`src/rtl/mips_sc_sequencer.sv`:
```
// mips_sc_sequencer
// Run-control sequencer and main/ALU decoder for the single-cycle MIPS datapath.
// Decode is purely combinational; only the run-control FSM, the retired-instruction
// counter and the halt cause are registered. Reset is asynchronous and active-low
// on rst, and forces every output low while asserted.
module mips_sc_sequencer #(
  parameter logic [31:0]      HALT_WORD  = 32'hFC00_0000,
  parameter int               CNT_W      = 16,
  parameter logic [CNT_W-1:0] MAX_RETIRE = {CNT_W{1'b1}}
) (
  input  logic             clk,
  input  logic             rst,
  input  logic             start,
  input  logic             step_mode,
  input  logic             step,
  input  logic [31:0]      instruction,
  input  logic             zero,
  output logic [2:0]       ALUoperation,
  output logic             ldinpc,
  output logic             initpc,
  output logic             JumpSrc,
  output logic             PCsignal,
  output logic             RegDst,
  output logic             WriteSrc,
  output logic             RegWSrc,
  output logic             RegWrite,
  output logic             ALUSrc,
  output logic             MemRead,
  output logic             MemWrite,
  output logic             PCSrc,
  output logic             MemtoReg,
  output logic             busy,
  output logic             halted,
  output logic [1:0]       halt_cause,
  output logic [CNT_W-1:0] retired
);

  // Opcodes
  localparam logic [5:0] OP_RTYPE = 6'b000000;
  localparam logic [5:0] OP_ADDI  = 6'b001000;
  localparam logic [5:0] OP_SLTI  = 6'b001010;
  localparam logic [5:0] OP_LW    = 6'b100011;
  localparam logic [5:0] OP_SW    = 6'b101011;
  localparam logic [5:0] OP_BEQ   = 6'b000100;
  localparam logic [5:0] OP_J     = 6'b000010;
  localparam logic [5:0] OP_JAL   = 6'b000011;

  // R-type function codes
  localparam logic [5:0] FN_ADD = 6'b100000;
  localparam logic [5:0] FN_SUB = 6'b100010;
  localparam logic [5:0] FN_AND = 6'b100100;
  localparam logic [5:0] FN_OR  = 6'b100101;
  localparam logic [5:0] FN_SLT = 6'b101010;
  localparam logic [5:0] FN_JR  = 6'b001000;

  // ALU operation codes
  localparam logic [2:0] ALU_AND = 3'b000;
  localparam logic [2:0] ALU_OR  = 3'b001;
  localparam logic [2:0] ALU_ADD = 3'b010;
  localparam logic [2:0] ALU_SUB = 3'b110;
  localparam logic [2:0] ALU_SLT = 3'b111;

  // Halt causes
  localparam logic [1:0] CAUSE_NONE  = 2'b00;
  localparam logic [1:0] CAUSE_HALT  = 2'b01;
  localparam logic [1:0] CAUSE_ILLEG = 2'b10;
  localparam logic [1:0] CAUSE_WDOG  = 2'b11;

  typedef enum logic [1:0] {
    ST_IDLE = 2'b00,
    ST_INIT = 2'b01,
    ST_RUN  = 2'b10,
    ST_HALT = 2'b11
  } state_t;

  state_t           state_reg;
  state_t           state_next;
  logic [CNT_W-1:0] retired_reg;
  logic [CNT_W-1:0] retired_next;
  logic [1:0]       cause_reg;
  logic [1:0]       cause_next;

  logic [5:0] opcode;
  logic [5:0] funct;

  // Raw decode, before run-control gating
  logic [2:0] dec_alu;
  logic       dec_jumpsrc;
  logic       dec_pcsignal;
  logic       dec_regdst;
  logic       dec_writesrc;
  logic       dec_regwsrc;
  logic       dec_regwrite;
  logic       dec_alusrc;
  logic       dec_memread;
  logic       dec_memwrite;
  logic       dec_pcsrc;
  logic       dec_memtoreg;
  logic       dec_legal;

  logic is_halt;
  logic in_run;
  logic go;
  logic commit;
  logic wd_hit;

  assign opcode = instruction[31:26];
  assign funct  = instruction[5:0];

  // Main and ALU decode: lines default low, each instruction class raises its own.
  always_comb begin
    dec_alu      = ALU_AND;
    dec_jumpsrc  = 1'b0;
    dec_pcsignal = 1'b0;
    dec_regdst   = 1'b0;
    dec_writesrc = 1'b0;
    dec_regwsrc  = 1'b0;
    dec_regwrite = 1'b0;
    dec_alusrc   = 1'b0;
    dec_memread  = 1'b0;
    dec_memwrite = 1'b0;
    dec_pcsrc    = 1'b0;
    dec_memtoreg = 1'b0;
    dec_legal    = 1'b0;
    case (opcode)
      OP_RTYPE: begin
        dec_legal    = 1'b1;
        dec_regdst   = 1'b1;
        dec_regwrite = 1'b1;
        case (funct)
          FN_ADD: dec_alu = ALU_ADD;
          FN_SUB: dec_alu = ALU_SUB;
          FN_AND: dec_alu = ALU_AND;
          FN_OR:  dec_alu = ALU_OR;
          FN_SLT: dec_alu = ALU_SLT;
          FN_JR: begin
            // jr jumps to a register target and writes nothing back
            dec_pcsignal = 1'b1;
            dec_jumpsrc  = 1'b0;
            dec_regwrite = 1'b0;
          end
          default: begin
            // Unknown funct: report illegal and drive nothing
            dec_legal    = 1'b0;
            dec_regdst   = 1'b0;
            dec_regwrite = 1'b0;
          end
        endcase
      end
      OP_ADDI: begin
        dec_legal    = 1'b1;
        dec_alusrc   = 1'b1;
        dec_alu      = ALU_ADD;
        dec_regwrite = 1'b1;
      end
      OP_SLTI: begin
        dec_legal    = 1'b1;
        dec_alusrc   = 1'b1;
        dec_alu      = ALU_SLT;
        dec_regwrite = 1'b1;
      end
      OP_LW: begin
        dec_legal    = 1'b1;
        dec_alusrc   = 1'b1;
        dec_alu      = ALU_ADD;
        dec_memread  = 1'b1;
        dec_memtoreg = 1'b1;
        dec_regwrite = 1'b1;
      end
      OP_SW: begin
        dec_legal    = 1'b1;
        dec_alusrc   = 1'b1;
        dec_alu      = ALU_ADD;
        dec_memwrite = 1'b1;
      end
      OP_BEQ: begin
        dec_legal = 1'b1;
        dec_alu   = ALU_SUB;
        dec_pcsrc = zero;
      end
      OP_J: begin
        dec_legal    = 1'b1;
        dec_pcsignal = 1'b1;
        dec_jumpsrc  = 1'b1;
      end
      OP_JAL: begin
        // jal links the return address into the link register
        dec_legal    = 1'b1;
        dec_pcsignal = 1'b1;
        dec_jumpsrc  = 1'b1;
        dec_regwsrc  = 1'b1;
        dec_writesrc = 1'b1;
        dec_regwrite = 1'b1;
      end
      default: ;
    endcase
  end

  // The halt word shares no encoding with a legal instruction, so it is
  // matched on the full word and kept separate from the illegal-decode path.
  assign is_halt = (instruction == HALT_WORD);
  assign in_run  = (state_reg == ST_RUN);
  assign go      = !step_mode || step;
  assign commit  = in_run && go && dec_legal && !is_halt;
  assign wd_hit  = commit && (retired_reg == (MAX_RETIRE - 1'b1));

  // Run-control state, retired counter and halt cause registers.
  always_ff @(posedge clk or negedge rst) begin
    if (!rst) begin
      state_reg   <= ST_IDLE;
      retired_reg <= '0;
      cause_reg   <= CAUSE_NONE;
    end else begin
      state_reg   <= state_next;
      retired_reg <= retired_next;
      cause_reg   <= cause_next;
    end
  end

  // Next-state logic: halt conditions take priority over commit; start only acts when stopped.
  always_comb begin
    state_next   = state_reg;
    retired_next = retired_reg;
    cause_next   = cause_reg;
    case (state_reg)
      ST_IDLE, ST_HALT: begin
        if (start) begin
          state_next = ST_INIT;
        end
      end
      ST_INIT: begin
        state_next   = ST_RUN;
        retired_next = '0;
        cause_next   = CAUSE_NONE;
      end
      ST_RUN: begin
        if (is_halt) begin
          state_next = ST_HALT;
          cause_next = CAUSE_HALT;
        end else if (!dec_legal) begin
          state_next = ST_HALT;
          cause_next = CAUSE_ILLEG;
        end else if (commit) begin
          retired_next = retired_reg + 1'b1;
          if (wd_hit) begin
            state_next = ST_HALT;
            cause_next = CAUSE_WDOG;
          end
        end
      end
      default: state_next = ST_IDLE;
    endcase
  end

  // Output drive: architectural writes only on commit, everything low while in reset.
  always_comb begin
    ALUoperation = 3'b000;
    ldinpc       = 1'b0;
    initpc       = 1'b0;
    JumpSrc      = 1'b0;
    PCsignal     = 1'b0;
    RegDst       = 1'b0;
    WriteSrc     = 1'b0;
    RegWSrc      = 1'b0;
    RegWrite     = 1'b0;
    ALUSrc       = 1'b0;
    MemRead      = 1'b0;
    MemWrite     = 1'b0;
    PCSrc        = 1'b0;
    MemtoReg     = 1'b0;
    busy         = 1'b0;
    halted       = 1'b0;
    halt_cause   = CAUSE_NONE;
    retired      = '0;
    if (rst) begin
      ALUoperation = dec_alu;
      JumpSrc      = dec_jumpsrc;
      PCsignal     = dec_pcsignal;
      RegDst       = dec_regdst;
      WriteSrc     = dec_writesrc;
      RegWSrc      = dec_regwsrc;
      ALUSrc       = dec_alusrc;
      PCSrc        = dec_pcsrc;
      MemtoReg     = dec_memtoreg;
      RegWrite     = dec_regwrite && commit;
      MemWrite     = dec_memwrite && commit;
      MemRead      = dec_memread && in_run;
      ldinpc       = commit;
      initpc       = (state_reg == ST_INIT);
      busy         = (state_reg == ST_INIT) || in_run;
      halted       = (state_reg == ST_HALT);
      halt_cause   = cause_reg;
      retired      = retired_reg;
    end
  end

endmodule

```
`config.mk`:
```
export PLATFORM = ihp-sg13g2
export DESIGN_NAME = mips_sc_sequencer
export DESIGN_NICKNAME = d
export VERILOG_FILES = /design/src/rtl/mips_sc_sequencer.sv
export SDC_FILE = /design/constraint.sdc
export NUM_CORES = 1
export LEC_CHECK = 0
export BUFFER_PORTS_ARGS = -buffer_cell sg13g2_buf_2
export CORE_MARGIN = 20
export CORE_UTILIZATION = 56
export CTS_CLUSTER_SIZE = 4
export DETAILED_ROUTE_END_ITERATION = 8
export GPL_TIMING_DRIVEN = 0
export PLACE_DENSITY = 0.95
export SYNTH_ARGS = -nofsm -noshare
export SYNTH_HDL_FRONTEND = slang
export SYNTH_SLANG_ARGS = --single-unit
export TNS_END_PERCENT = 1
```
`constraint.sdc`:
```
create_clock -name clk -period 1.9 [get_ports clk]
set_input_delay 0.095 -clock clk [delete_from_list [all_inputs] [get_ports clk]]
set_output_delay 0.095 -clock clk [all_outputs]
set_load 0.01 [all_outputs]
```
`ihp-sg13g2_excerpts/config.mk`:
```
# Some lines of ihp-sg13g2/config.mk
# The design's config.mk overrides what is set with ?=.
export DONT_USE_CELLS += \
sg13g2_lgcp_1 \
sg13g2_sighold \
sg13g2_slgcp_1 \
sg13g2_dfrbp_2
export CORE_MARGIN ?= 17.5
export PLACE_DENSITY ?= 0.65
export MIN_ROUTING_LAYER    ?= Metal2
export MAX_ROUTING_LAYER    ?= Metal5
```
`ihp-sg13g2_excerpts/tech.lef`:
```
# Some lines of ihp-sg13g2/lef/sg13g2_tech.lef
LAYER Metal1
  TYPE ROUTING ;
  DIRECTION HORIZONTAL ;
  PITCH 0.42 ;
  WIDTH 0.16 ;
END Metal1
LAYER Metal2
  TYPE ROUTING ;
  DIRECTION VERTICAL ;
  PITCH 0.48 ;
  WIDTH 0.20 ;
END Metal2
LAYER Metal3
  TYPE ROUTING ;
  DIRECTION HORIZONTAL ;
  PITCH 0.42 ;
  WIDTH 0.20 ;
END Metal3
LAYER Metal4
  TYPE ROUTING ;
  DIRECTION VERTICAL ;
  PITCH 0.48 ;
  WIDTH 0.20 ;
END Metal4
LAYER Metal5
  TYPE ROUTING ;
  DIRECTION HORIZONTAL ;
  PITCH 0.42 ;
  WIDTH 0.20 ;
END Metal5
# Some lines of ihp-sg13g2/lef/sg13g2_stdcell.lef
SITE CoreSite
  CLASS CORE ;
  SIZE 0.48 BY 3.78 ;
END CoreSite
```
`ihp-sg13g2_excerpts/setRC.tcl`:
```
# Some lines of ihp-sg13g2/setRC.tcl
# Resistance in kohm and capacitance in pF, per um of wire. Final timing uses extracted values instead.
set_layer_rc -layer Metal2 -resistance 2.53519E-03 -capacitance 1.69121E-04
set_layer_rc -layer Metal3 -resistance 1.54329E-03 -capacitance 1.82832E-04
set_layer_rc -layer Metal4 -resistance 6.31424E-04 -capacitance 1.66454E-04
set_layer_rc -layer Metal5 -resistance 6.84051E-04 -capacitance 8.57431E-05
set_wire_rc -signal -resistance 2.07259E-03 -capacitance 1.73072E-04
set_wire_rc -clock -resistance 2.48603E-03 -capacitance 1.44812E-04
```
`ihp-sg13g2_excerpts/cells.lib`:
```
/* An excerpt, not the whole library; the values are those that the flow read. It holds, for a
   selection of cell families, the type with the most instances after synthesis of the first run.
   Some cells of the worst setup path after synthesis of the first run are included. Some of that
   path's arcs have their delay table, with only the index points near the path's slews and loads.
   Everything else is left out. */
/* ihp-sg13g2/lib/sg13g2_stdcell_typ_1p20V_25C.lib */
library (sg13g2_stdcell_typ_1p20V_25C) {
  delay_model : table_lookup;
  capacitive_load_unit (1,pf);
  leakage_power_unit : "1pW";
  time_unit : "1ns";
  voltage_unit : "1V";
  input_threshold_pct_fall : 50;
  input_threshold_pct_rise : 50;
  nom_temperature : 25;
  nom_voltage : 1.2;
  output_threshold_pct_fall : 50;
  output_threshold_pct_rise : 50;
  slew_lower_threshold_pct_fall : 20;
  slew_lower_threshold_pct_rise : 20;
  slew_upper_threshold_pct_fall : 80;
  slew_upper_threshold_pct_rise : 80;
  operating_conditions (sg13g2_stdcell_typ_1p20V_25C) {
    process : 1;
    temperature : 25;
    voltage : 1.2;
  }
  lu_table_template (TIMING_DELAY_7x7ds1) {
    variable_1 : input_net_transition;
    variable_2 : total_output_net_capacitance;
  }
  cell (sg13g2_and2_1) {
    area : 9.072;
    cell_leakage_power : 137.61;
    pin (X) {
      direction : "output";
      function : "(A*B)";
      timing () {
        related_pin : "B";
        timing_sense : positive_unate;
        timing_type : combinational;
        cell_fall (TIMING_DELAY_7x7ds1) {
          index_1 ("0.0186, 0.0966");
          index_2 ("0.001, 0.0234");
          values ( \
            "0.0614448, 0.117965", \
            "0.0973659, 0.155017" \
          );
        }
      }
    }
    pin (A) {
      direction : "input";
      capacitance : 0.00254256;
    }
    pin (B) {
      direction : "input";
      capacitance : 0.00253612;
    }
  }
  cell (sg13g2_buf_4) {
    area : 14.5152;
    pin (X) {
      direction : "output";
      function : "A";
      timing () {
        related_pin : "A";
        timing_sense : positive_unate;
        timing_type : combinational;
        cell_fall (TIMING_DELAY_7x7ds1) {
          index_1 ("0.0186, 0.0966, 0.174");
          index_2 ("0.001, 0.0936");
          values ( \
            "0.0624446, 0.126646", \
            "0.0998451, 0.165055", \
            "0.124525, 0.191821" \
          );
        }
      }
    }
    pin (A) {
      direction : "input";
      capacitance : 0.00370215;
    }
  }
  cell (sg13g2_dfrbpq_1) {
    area : 48.9888;
    cell_leakage_power : 510.516;
    pin (Q) {
      direction : "output";
      function : "IQ";
    }
    pin (CLK) {
      direction : "input";
      capacitance : 0.00276968;
    }
    pin (D) {
      direction : "input";
      capacitance : 0.00141962;
    }
    pin (RESET_B) {
      direction : "input";
      capacitance : 0.00508666;
    }
    ff (IQ,IQN) {
      clear : "RESET_B'";
      clocked_on : "CLK";
      next_state : "D";
    }
  }
  cell (sg13g2_nand3_1) {
    area : 9.072;
    cell_leakage_power : 87.1848;
    pin (Y) {
      direction : "output";
      function : "!(A*B*C)";
    }
    pin (A) {
      direction : "input";
      capacitance : 0.00287977;
    }
    pin (B) {
      direction : "input";
      capacitance : 0.00300949;
    }
    pin (C) {
      direction : "input";
      capacitance : 0.00297917;
    }
  }
  cell (sg13g2_nand4_1) {
    area : 10.8864;
    pin (Y) {
      direction : "output";
      function : "!(A*B*C*D)";
      timing () {
        related_pin : "D";
        timing_sense : negative_unate;
        timing_type : combinational;
        cell_fall (TIMING_DELAY_7x7ds1) {
          index_1 ("0.0966, 0.174, 0.3294");
          index_2 ("0.001, 0.0234");
          values ( \
            "0.108794, 0.289985", \
            "0.1265, 0.313436", \
            "0.15249, 0.354015" \
          );
        }
      }
    }
    pin (A) {
      direction : "input";
      capacitance : 0.00287103;
    }
    pin (B) {
      direction : "input";
      capacitance : 0.00301034;
    }
    pin (C) {
      direction : "input";
      capacitance : 0.00302907;
    }
    pin (D) {
      direction : "input";
      capacitance : 0.00299934;
    }
  }
  cell (sg13g2_nor2_1) {
    area : 7.2576;
    cell_leakage_power : 82.9235;
    pin (Y) {
      direction : "output";
      function : "!(A+B)";
    }
    pin (A) {
      direction : "input";
      capacitance : 0.00304068;
    }
    pin (B) {
      direction : "input";
      capacitance : 0.00291906;
    }
  }
  cell (sg13g2_or4_1) {
    area : 14.5152;
    pin (X) {
      direction : "output";
      function : "(A+B+C+D)";
      timing () {
        related_pin : "A";
        timing_sense : positive_unate;
        timing_type : combinational;
        cell_fall (TIMING_DELAY_7x7ds1) {
          index_1 ("0.0186, 0.0966");
          index_2 ("0.001, 0.0234");
          values ( \
            "0.186325, 0.273292", \
            "0.21251, 0.299456" \
          );
        }
      }
    }
    pin (A) {
      direction : "input";
      capacitance : 0.00258785;
    }
    pin (B) {
      direction : "input";
      capacitance : 0.00249715;
    }
    pin (C) {
      direction : "input";
      capacitance : 0.00246439;
    }
    pin (D) {
      direction : "input";
      capacitance : 0.00238229;
    }
  }
}
```
Yosys cells after proc, flatten, opt, wreduce, memory -nomap -nowiden
Cells that the tools add are included.
{ "op_classes": {"eq_ne": 24, "n_reduce_logical": 25, "mux": 45, "add_sub_neg": 1} }
{ "ops": {"columns": ["op", "count"], "rows": [
  ["16-bit two-way mux", 4],
  ["6-bit equality test, second input constant", 7],
  ["32-bit equality test, second input constant", 1],
  ["16-bit case mux with 2 select lines", 1],
  ["1-bit two-way mux", 24],
  ["3-bit case mux with 4 select lines", 2],
  ["6-bit by 4-bit equality test with 1-bit output, second input constant", 3],
  ["16-bit by 1-bit adder with 16-bit output, second input constant", 1],
  ["16-bit equality test, second input constant", 1],
  ["2-bit two-way mux", 8],
  ["6-bit by 2-bit equality test with 1-bit output, second input constant", 2],
  ["4-bit by 3-bit != test with 1-bit output, second input constant", 2],
  ["4-bit OR reduction", 2],
  ["1-bit logical AND", 7],
  ["7-bit OR reduction", 1],
  ["6-bit by 3-bit equality test with 1-bit output, second input constant", 1],
  ["6-bit zero test", 1],
  ["2-bit != test, second input constant", 3],
  ["1-bit case mux with 2 select lines", 3],
  ["2-bit case mux with 3 select lines", 1],
  ["3-bit AND reduction", 2],
  ["6-bit OR reduction", 1],
  ["5-bit OR reduction", 1],
  ["2-bit equality test, second input constant", 2],
  ["other kinds (11)", 14]
]} }
{ "word_totals": {"input_bits": 38, "wordCells": 98, "register_bits": 20, "output_inout_bits": 36} }

Depth between registers and ports, before layout
Gate-level depths: netlist of the first run.
{ "logic_depth": {"depth_word": 12, "ltp_mapped": 9, "ltp_nobuf": 6} }

Worst setup path before layout of the first run
OpenSTA, ideal clock, no wires.
{ "synth_timing": {"kind": "input to register", "start": "input port instruction[27]", "end": "register retired_reg[10]", "slack_ns": 0.653, "t_required_ns": 1.782, "n_path_buf": 1, "t_arrival_ns": 1.128, "setup_time_ns": 0.118, "path_stages": 7, "cell_sequence": "or4_1 -> and2_1 -> or4_1 -> buf_4 -> a21oi_2 -> nand4_1 -> mux2_1"} }
{ "synth_between": {"elab_chain_len": 7, "elab_cells_between_ends": 18, "classes_between": "eq/ne: 11; mux: 1; reduce/logical: 6"} }
{ "synth_lines": {"columns": ["element", "line_no", "source"], "rows": [
  ["start: declaration", "16", "input logic [31:0] instruction,"],
  ["6-bit by 2-bit equality test with 1-bit output (tied with other cells)", "125", "case (opcode)"],
  ["7-bit OR reduction (no source line)", null, null],
  ["1-bit case mux with 2 select lines", "125", null],
  ["1-bit logical AND (2 in a row)", "204", "assign commit = in_run && go && dec_legal && !is_halt;"],
  ["2-bit by 1-bit != test with 1-bit output (no source line)", null, null],
  ["4-bit AND reduction (no source line) *", null, null],
  ["end signal: assignment", "215", "retired_reg <= retired_next;"],
  ["end: declaration", "78", "logic [CNT_W-1:0] retired_reg;"]
]} }
Mark *: on every way between the ends. The rest lies on a longest branch, timed or not.
A chain may end at the register's enable or synchronous reset.

Worst setup path after layout of the first run
{ "layout_timing": {"start": "register state_reg[1]", "end": "output port RegWrite"} }
{ "layout_between": {"elab_chain_len": 6} }
{ "layout_lines": {"columns": ["element", "line_no", "source"], "rows": [
  ["start: declaration", "76", "state_t state_reg;"],
  ["start signal: assignment", "214", "state_reg <= state_next;"],
  ["2-bit equality test", "202", "assign in_run = (state_reg == ST_RUN);"],
  ["1-bit logical AND (3 in a row)", "204", null],
  ["1-bit logical AND", "285", "RegWrite = dec_regwrite && commit;"],
  ["1-bit two-way mux", "275", "if (rst) begin"],
  ["end: declaration", "26", "output logic RegWrite,"]
]} }
Every way passes these cells.

Cells and area after synthesis of the first run, for the excerpt's cell types
{ "synth_cell_usage": {"columns": ["lib_cell", "count", "total_area_um2"], "rows": [
  ["nor2_1", 44, 319.3],
  ["and2_1", 22, 199.6],
  ["dfrbpq_1", 20, 979.8],
  ["nand3_1", 19, 172.4],
  ["nand4_1", 13, 141.5],
  ["or4_1", 5, 72.6],
  ["buf_4", 1, 14.5],
  ["other types (21)", 135, 1302.5],
  ["all cells", 259, 3202.2]
]} }

Worst setup path after synthesis of the first run, arc by arc
OpenSTA, ideal clock, no wires.
{ "synth_launch": {"kind": "input to register", "port_arrival_ns": 0.0950} }
{ "synth_path_arcs": {"columns": ["lib_cell", "arc", "edges", "input_transition_ns", "fanout", "load_pF", "arc_delay_ns"], "rows": [
  ["or4_1", "A->X", "fall->fall", 0.0000, 4, 0.0109, 0.2185],
  ["and2_1", "B->X", "fall->fall", 0.0672, 1, 0.0024, 0.0875],
  ["or4_1", "C->X", "fall->fall", 0.0208, 1, 0.0036, 0.1768],
  ["buf_4", "A->X", "fall->fall", 0.0438, 5, 0.0203, 0.0880],
  ["a21oi_2", "A2->Y", "fall->rise", 0.0312, 10, 0.0340, 0.1532],
  ["nand4_1", "D->Y", "rise->fall", 0.1664, 1, 0.0050, 0.1581],
  ["mux2_1", "S->X", "fall->rise", 0.1014, 1, 0.0014, 0.1514]
]} }
{ "synth_capture": {"t_arrival_ns": 1.1284, "t_required_ns": 1.7819, "slack_ns": 0.6534} }

==> results_dict.tcl, run 1 <==
set metrics [dict create \
    maxSlewHeadroom_pct 85.4 \
    ant_nets 0 \
    cts.clk_slew.worst_paths_ns 0.04 \
    wl_per_cell_microns 24.6 \
    fin_crit_sh_pct 88.9 \
    hold_path_class "in2reg" \
    grtUsagemetal2_pct 23.7 \
    row_count 19 \
    grt_pass1_vias 2128 \
    busiest_layer "Metal2" \
    clock_latency_ns 0.18 \
    avgSynthCellArea_sq_um 12.4 \
    synth_seq_area_share_pct 30.6 \
    areaGrowthSynthToFinish_pct 26.3 \
    wl_metal2_microns 4630 \
    drc 0 \
    worstHoldStart "start" \
    fp.coreArea_sq_mm 0.00541 \
    crit_path_max_fanout 8 \
    finalMaxSlewViolations 0 \
    status "complete, no violations" \
    cap_violations 0 \
    dp_hpwl_microns 7350 \
    antenna_cells 0 \
    min_to "state_reg[1]" \
    dp_slack_ns 0.248 \
    syn-cell-area_sq_mm 0.00320 \
    ys.flop_type "dfrbpq_1" \
    grt_overflow_total 0 \
    r2r_end "cause_reg[1]" \
    setup_ws_ns 0.210 \
    ios 74 \
    cts-root-buf "buf_4" \
    wl_metal4_microns 418 \
    ctsLongestPathBuffers 2 \
    grt.total_usage_pct 8.76 \
    peakVddDrop_v 0.00440 \
    critPathKind "reg2out" \
    fill_cells 267 \
    ctsResizeCount 0 \
    power-per-cell-area_mw_per_mm2 356 \
    cts.sinks 20 \
    drt-initial-drc-count 166 \
    synth-seq-cells 20 \
    synthesis.instances 259 \
    taps 0 \
    io_buffers 73 \
    crit_path_end_kind "output port" \
    yosysWarnings 1 \
    grtUsagemetal4_pct 0.176 \
    setup_viol 0 \
    htree_levels 2 \
    drv_fanout 0 \
    fin_crit_ns 1.69 \
    use_metal3_pct 12.7 \
    start_util_pct 59.2 \
    antenna_found_initial 0 \
    arrival_ns 1.59 \
    die_h_microns 116 \
    final_nets 392 \
    reg2regPathDepth 9 \
    tritoncts "built" \
    die_x_microns 116 \
    startpoint_type "register" \
    critPathRequiredTime_ns 1.80 \
    finalSetupTns_ns 0 \
    hold_viol 0 \
    drt-total-wl_microns 8660 \
    dr_wl_metal3_microns 3610 \
    rsz0062_at_grt "false" \
    place_congestion 0.586 \
    drtPass1Iterations 4 \
    layout_common_cells "74 x buf_2, 44 x nor2_1, 25 x buf_1" \
    grt_start_max_net_pins 9 \
    worst_pin_slew_ns 0.366 \
    r2r_slack_ns 0.39 \
    grt_first_pass_wirelength_microns 13400 \
    via_per_inst 6.32 \
    largest_reg_flops 16 \
    p_leak_nw 107 \
    hold_buffers 0 \
    layout_commonest_cell "buf_2" \
    drive_above_1_share_pct 23.9 \
    fin_worst_skew_ns 0.00191 \
    cts_buffers 5 \
    postCtsSetupRepairBufs 0 \
    max_freq_ghz 0.592 \
    die-area_sq_mm 0.0134 \
    num_vias 2224 \
    yosys.cell_types.count 28 \
    hold_depth 2 \
    rr_startpoint "state_reg[0]" \
    syn_nets 297 \
]
[stage by stage]
step / utilization, % / cell area (sq um) / total power, mW / hold slack [ns] / cells
CTS: 74.8 / 4050 / 1.44 / 0.0648 / 352
global route: 74.8 / 4050 / 1.52 / 0.0661 / 352
detailed placement: 73.4 / 3970 / 1.26 / 0.258 / 347
floorplan: - / 3200 / 1.06 / 0.170 / 259
global placement: 71.4 / 3860 / 1.21 / 0.244 / 332
finish: 74.8 / 4050 / 1.44 / 0.0678 / 352
[cells by family after synthesis]
family	count (synthesis)	share of synthesized area (%)
and+or+nand+nor	164	46.0
AOI/OAI and AO/OA	36	11.3
buffers and inverters	28	5.72
DFF	20	30.6
muxes	11	6.35
[how the worst max path moves through the flow]
stage | from | to | slack [ns]
6_report | state_reg[1] | RegWrite | 0.21
5_1_grt | state_reg[1] | RegWrite | 0.09
4_1_cts | state_reg[1] | RegWrite | 0.24
3_5_place_dp | instruction[28] | retired_reg[10] | 0.25
3_3_place_gp | instruction[26] | retired_reg[8] | 0.37
2_1_floorplan | instruction[27] | retired_reg[10] | 0.65
[report_power, final]
part / total, mW / switching [mW] / internal (mW)
sequential: 0.727 / 0.0476 / 0.679
combinational: 0.534 / 0.315 / 0.219
clock: 0.181 / 0.0845 / 0.0965
[per-layer routing]
layer / vias to the layer above / share of wire (%)
Metal5: - / 0.12
Metal4: 2 / 4.8
Metal3: 109 / 42
Metal2: 1000 / 53
Metal1: 1113 / -
[critical path, cell delays in order (launching register included)]
cell	delay, ns
dfrbpq_1	0.18
buf_1	0.14
inv_1	0.17
nor2_1	0.22
buf_2	0.15
buf_1	0.18
nand4_1	0.16
a21oi_1	0.11
buf_2	0.11
[Yosys cell counts (3+ instances only)]
cell,instances,area (sq um)
or4_1,5,72.6
nand2_1,18,131
mux2_1,9,163
and3_1,3,38.1
nor4_1,9,98.0
nor2b_1,3,27.2
nand3_1,19,172
nand2b_1,7,63.5
and2_1,22,200
nor2_1,44,319
or2_1,5,45.4
a22oi_1,6,65.1
nor3_1,11,99.8
buf_1,10,72.6
o21ai_1,12,109
a21oi_1,13,118
nand3b_1,3,38.1
inv_1,16,87.1
nand4_1,13,142
dfrbpq_1,20,980
[layout make-up]
| cell class | instances | area, sq um | area share (%) |
|---|---|---|---|
| multi-input combinational | 211 | 2040 | 50.4 |
| sequential | 20 | 980 | 24.2 |
| inverter | 16 | 87.1 | 2.15 |
| buffer | 12 | 96.2 | 2.38 |
| clock buffer | 5 | 72.6 | 1.79 |
| timing repair buffer | 88 | 771 | 19.1 |
(Power assumes the default switching activity.)
==> run 2: changes to the inputs <==
--- a/config.mk
+++ b/config.mk
@@ -5,9 +5,10 @@
 export SDC_FILE = /design/constraint.sdc
 export NUM_CORES = 1
 export LEC_CHECK = 0
+export ABC_AREA = 1
 export BUFFER_PORTS_ARGS = -buffer_cell sg13g2_buf_2
 export CORE_MARGIN = 20
-export CORE_UTILIZATION = 56
+export CORE_UTILIZATION = 57
 export CTS_CLUSTER_SIZE = 4
 export DETAILED_ROUTE_END_ITERATION = 8
 export GPL_TIMING_DRIVEN = 0
==> run 2 against run 1 <==
Register-to-register slack better by 0.15 ns. Synthesized cell count up 17%. Die area up 2.1%. Setup slack worse by 0.050 ns. Cell count up 13%. Critical path type is now in2out. Critical endpoint unchanged. Highest routed layer is now Metal4.
==> results_dict.tcl, run 2 <==
set metrics [dict create \
    status "complete, no violations" \
    grt.total_usage_pct 8.24 \
    ant_nets 0 \
    synth_seq_area_share_pct 29.1 \
    crit_path_end_kind "output port" \
    cts-root-buf "buf_4" \
    wl_metal4_microns 465 \
    finalSetupTns_ns 0 \
    startpoint_type "input pin" \
    clock_latency_ns 0.19 \
    arrival_ns 1.64 \
    ys.flop_type "dfrbpq_1" \
    highest-signal-layer "Metal4" \
    cts.clk_slew.worst_paths_ns 0.04 \
    yosysTopAreaCellShare_pct 29.1 \
    yosysMostFrequentCell "nand2_1" \
    max_freq_ghz 0.575 \
    drive_above_1_share_pct 29.0 \
    p_clk_share_pct 14.6 \
    maxSlewHeadroom_pct 90.7 \
    peakVddDrop_v 0.00835 \
    htree_levels 2 \
    synth.area.top_cells "dfrbpq_1 29%, nand2_1 14%, inv_1 8.6%" \
    hold_viol 0 \
    via_per_inst 5.46 \
    wl_per_cell_microns 20.5 \
    swShare_pct 30.2 \
    dp_hpwl_microns 6880 \
    ys_top_cells_by_count "65 x nand2_1, 53 x inv_1, 38 x nor2_1, 30 x nand3_1" \
    hold_buffers 0 \
    drtPass1Iterations 4 \
    hold_path_class "in2reg" \
    fin_crit_ns 1.74 \
    power-per-cell-area_mw_per_mm2 310 \
    fill_cells 274 \
    antenna_cells 0 \
    yosysTopAreaCell "dfrbpq_1" \
    wl_metal2_microns 4340 \
    power.share.combinational_pct 33.0 \
    grt_first_pass_wirelength_microns 12800 \
    syn-cell-area_sq_mm 0.00336 \
    worst_pin_slew_ns 0.234 \
    fp.coreArea_sq_mm 0.00548 \
    drc 0 \
    drv_fanout 0 \
    start_util_pct 61.3 \
    avgSynthCellArea_sq_um 11.1 \
    ctsLongestPathBuffers 2 \
    syn_nets 341 \
    critPathKind "in2out" \
    place_congestion 0.602 \
    tritoncts "built" \
    power_frac_seq_pct 52.4 \
    rsz0062_at_grt "false" \
    dr_wl_metal3_microns 3310 \
    drt-initial-drc-count 132 \
    p_leak_nw 102 \
    antenna_found_initial 0 \
    cts_buffers 5 \
    drt-total-wl_microns 8110 \
    layout_common_cells "74 x buf_2, 65 x nand2_1, 53 x inv_1" \
    io_buffers 73 \
    areaGrowthSynthToFinish_pct 25.1 \
    row_count 19 \
    seq_area_sq_um 980 \
    yosysWarnings 1 \
    placed_area_sq_mm 0.00412 \
    largest_reg_flops 16 \
    design_area_sq_mm 0.00421 \
    grt_pass1_vias 2005 \
    final_nets 436 \
    cap_violations 0 \
    taps 0 \
    yosys.cell_types.count 26 \
    num_vias 2162 \
    ios 74 \
    layout_commonest_cell "buf_2" \
    die-area_sq_mm 0.0136 \
    multi_input_area_sq_mm 0.00195 \
    cts.sinks 20 \
    critPathRequiredTime_ns 1.80 \
    synth-seq-cells 20 \
    fin_worst_skew_ns 0.00631 \
    grt_overflow_total 0 \
    cell_internal_pwr_uw 912 \
    die_x_microns 117 \
    die_h_microns 117 \
    setup_viol 0 \
    grt_start_max_net_pins 9 \
    fin_crit_sh_pct 91.5 \
    finalMaxSlewViolations 0 \
    synthesis.instances 303 \
    p_switching_uw 394 \
    crit_path_max_fanout 8 \
]
-- run 2: cell count changes after synthesis, moves of 5 or more --
cell | previous run | this run
nand2_1 | 18 | 65
inv_1 | 16 | 53
and2_1 | 22 | 2
nand2_2 | 0 | 20
nand3_1 | 19 | 30
o21ai_1 | 12 | 1
mux2_1 | 9 | 0
nand4_1 | 13 | 4
nor3_1 | 11 | 20
a22oi_1 | 6 | 0
nor2_1 | 44 | 38
buf_1 | 10 | 5
or4_1 | 5 | 0
-- run 2: per-stage QoR --
| stage | instances | worst slack (ns) | power, mW | util [%] | hold slack [ns] |
|---|---|---|---|---|---|
| 3_3_place_gp | 376 | 0.578 | 1.08 | 73.4 | 0.275 |
| 4_1_cts | 394 | 0.143 | 1.30 | 76.5 | 0.123 |
| 3_5_place_dp | 389 | 0.136 | 1.12 | 75.1 | 0.281 |
| 6_report | 396 | 0.161 | 1.31 | 76.8 | 0.124 |
| 2_1_floorplan | 303 | 0.765 | 0.951 | - | 0.192 |
| 5_1_grt | 396 | 0.0245 | 1.37 | 76.8 | 0.120 |
-- run 2: path summary, 6_finish.rpt --
kind	startpoint	to	slack [ns]	cells past startpoint
max in group asynchronous	rst	retired_reg[13]	1.30	3
worst min-delay path	start	state_reg[0]	0.12	4
min in group asynchronous	rst	retired_reg[7]	0.30	2
worst max-delay path	instruction[26]	RegWrite	0.16	14
worst min register to register	cause_reg[0]	cause_reg[0]	0.29	2
worst max register to register	retired_reg[0]	retired_reg[14]	0.54	12
-- run 2: logic make-up after synthesis --
kind of cell | count (synthesis) | synth area share, %
and+or+nand+nor | 210 | 54.9
buffers and inverters | 62 | 12.8
AOI/OAI and AO/OA | 11 | 3.13
DFF | 20 | 29.1
-- run 2: power by group through the flow --
stage	registers, mW	clock network [mW]	logic [mW]
3_5_place_dp	0.691	0	0.427
6_report	0.684	0.191	0.431
4_1_cts	0.683	0.193	0.428
5_1_grt	0.687	0.207	0.476
2_1_floorplan	0.680	0	0.271
3_3_place_gp	0.686	0	0.391
-- run 2: final cells by class --
type	instances	area share, %
inverter	53	6.86
multi-input combinational	221	46.4
clock buffer	5	1.72
sequential	20	23.3
timing repair buffer	88	18.4
buffer	9	3.41
-- run 2: what timing repair did --
item | CTS | global route
endpoints found under the hold margin | 0 | 0
gates resized for setup | 0 | 1
setup buffers | 0 | 2
endpoints found under the setup margin | 0 | 2
-- run 2: per-layer routing --
metal / vias up / GRT usage (%)
Metal1: 1153 / -
Metal2: 934 / 22.8
Metal3: 75 / 11.6
Metal4: 0 / 0
Metal5: - / 0
-- run 2: critical path, cell delays in order --
cell     delay, ns
buf_2         0.08
nand2_1       0.13
nor4_2        0.21
nor2_1        0.10
nand2_1       0.07
nor2_2        0.05
nand2_2       0.05
nand3_1       0.13
buf_4         0.12
buf_2         0.13
buf_16        0.10
buf_1         0.16
nor3_2        0.11
buf_2         0.10
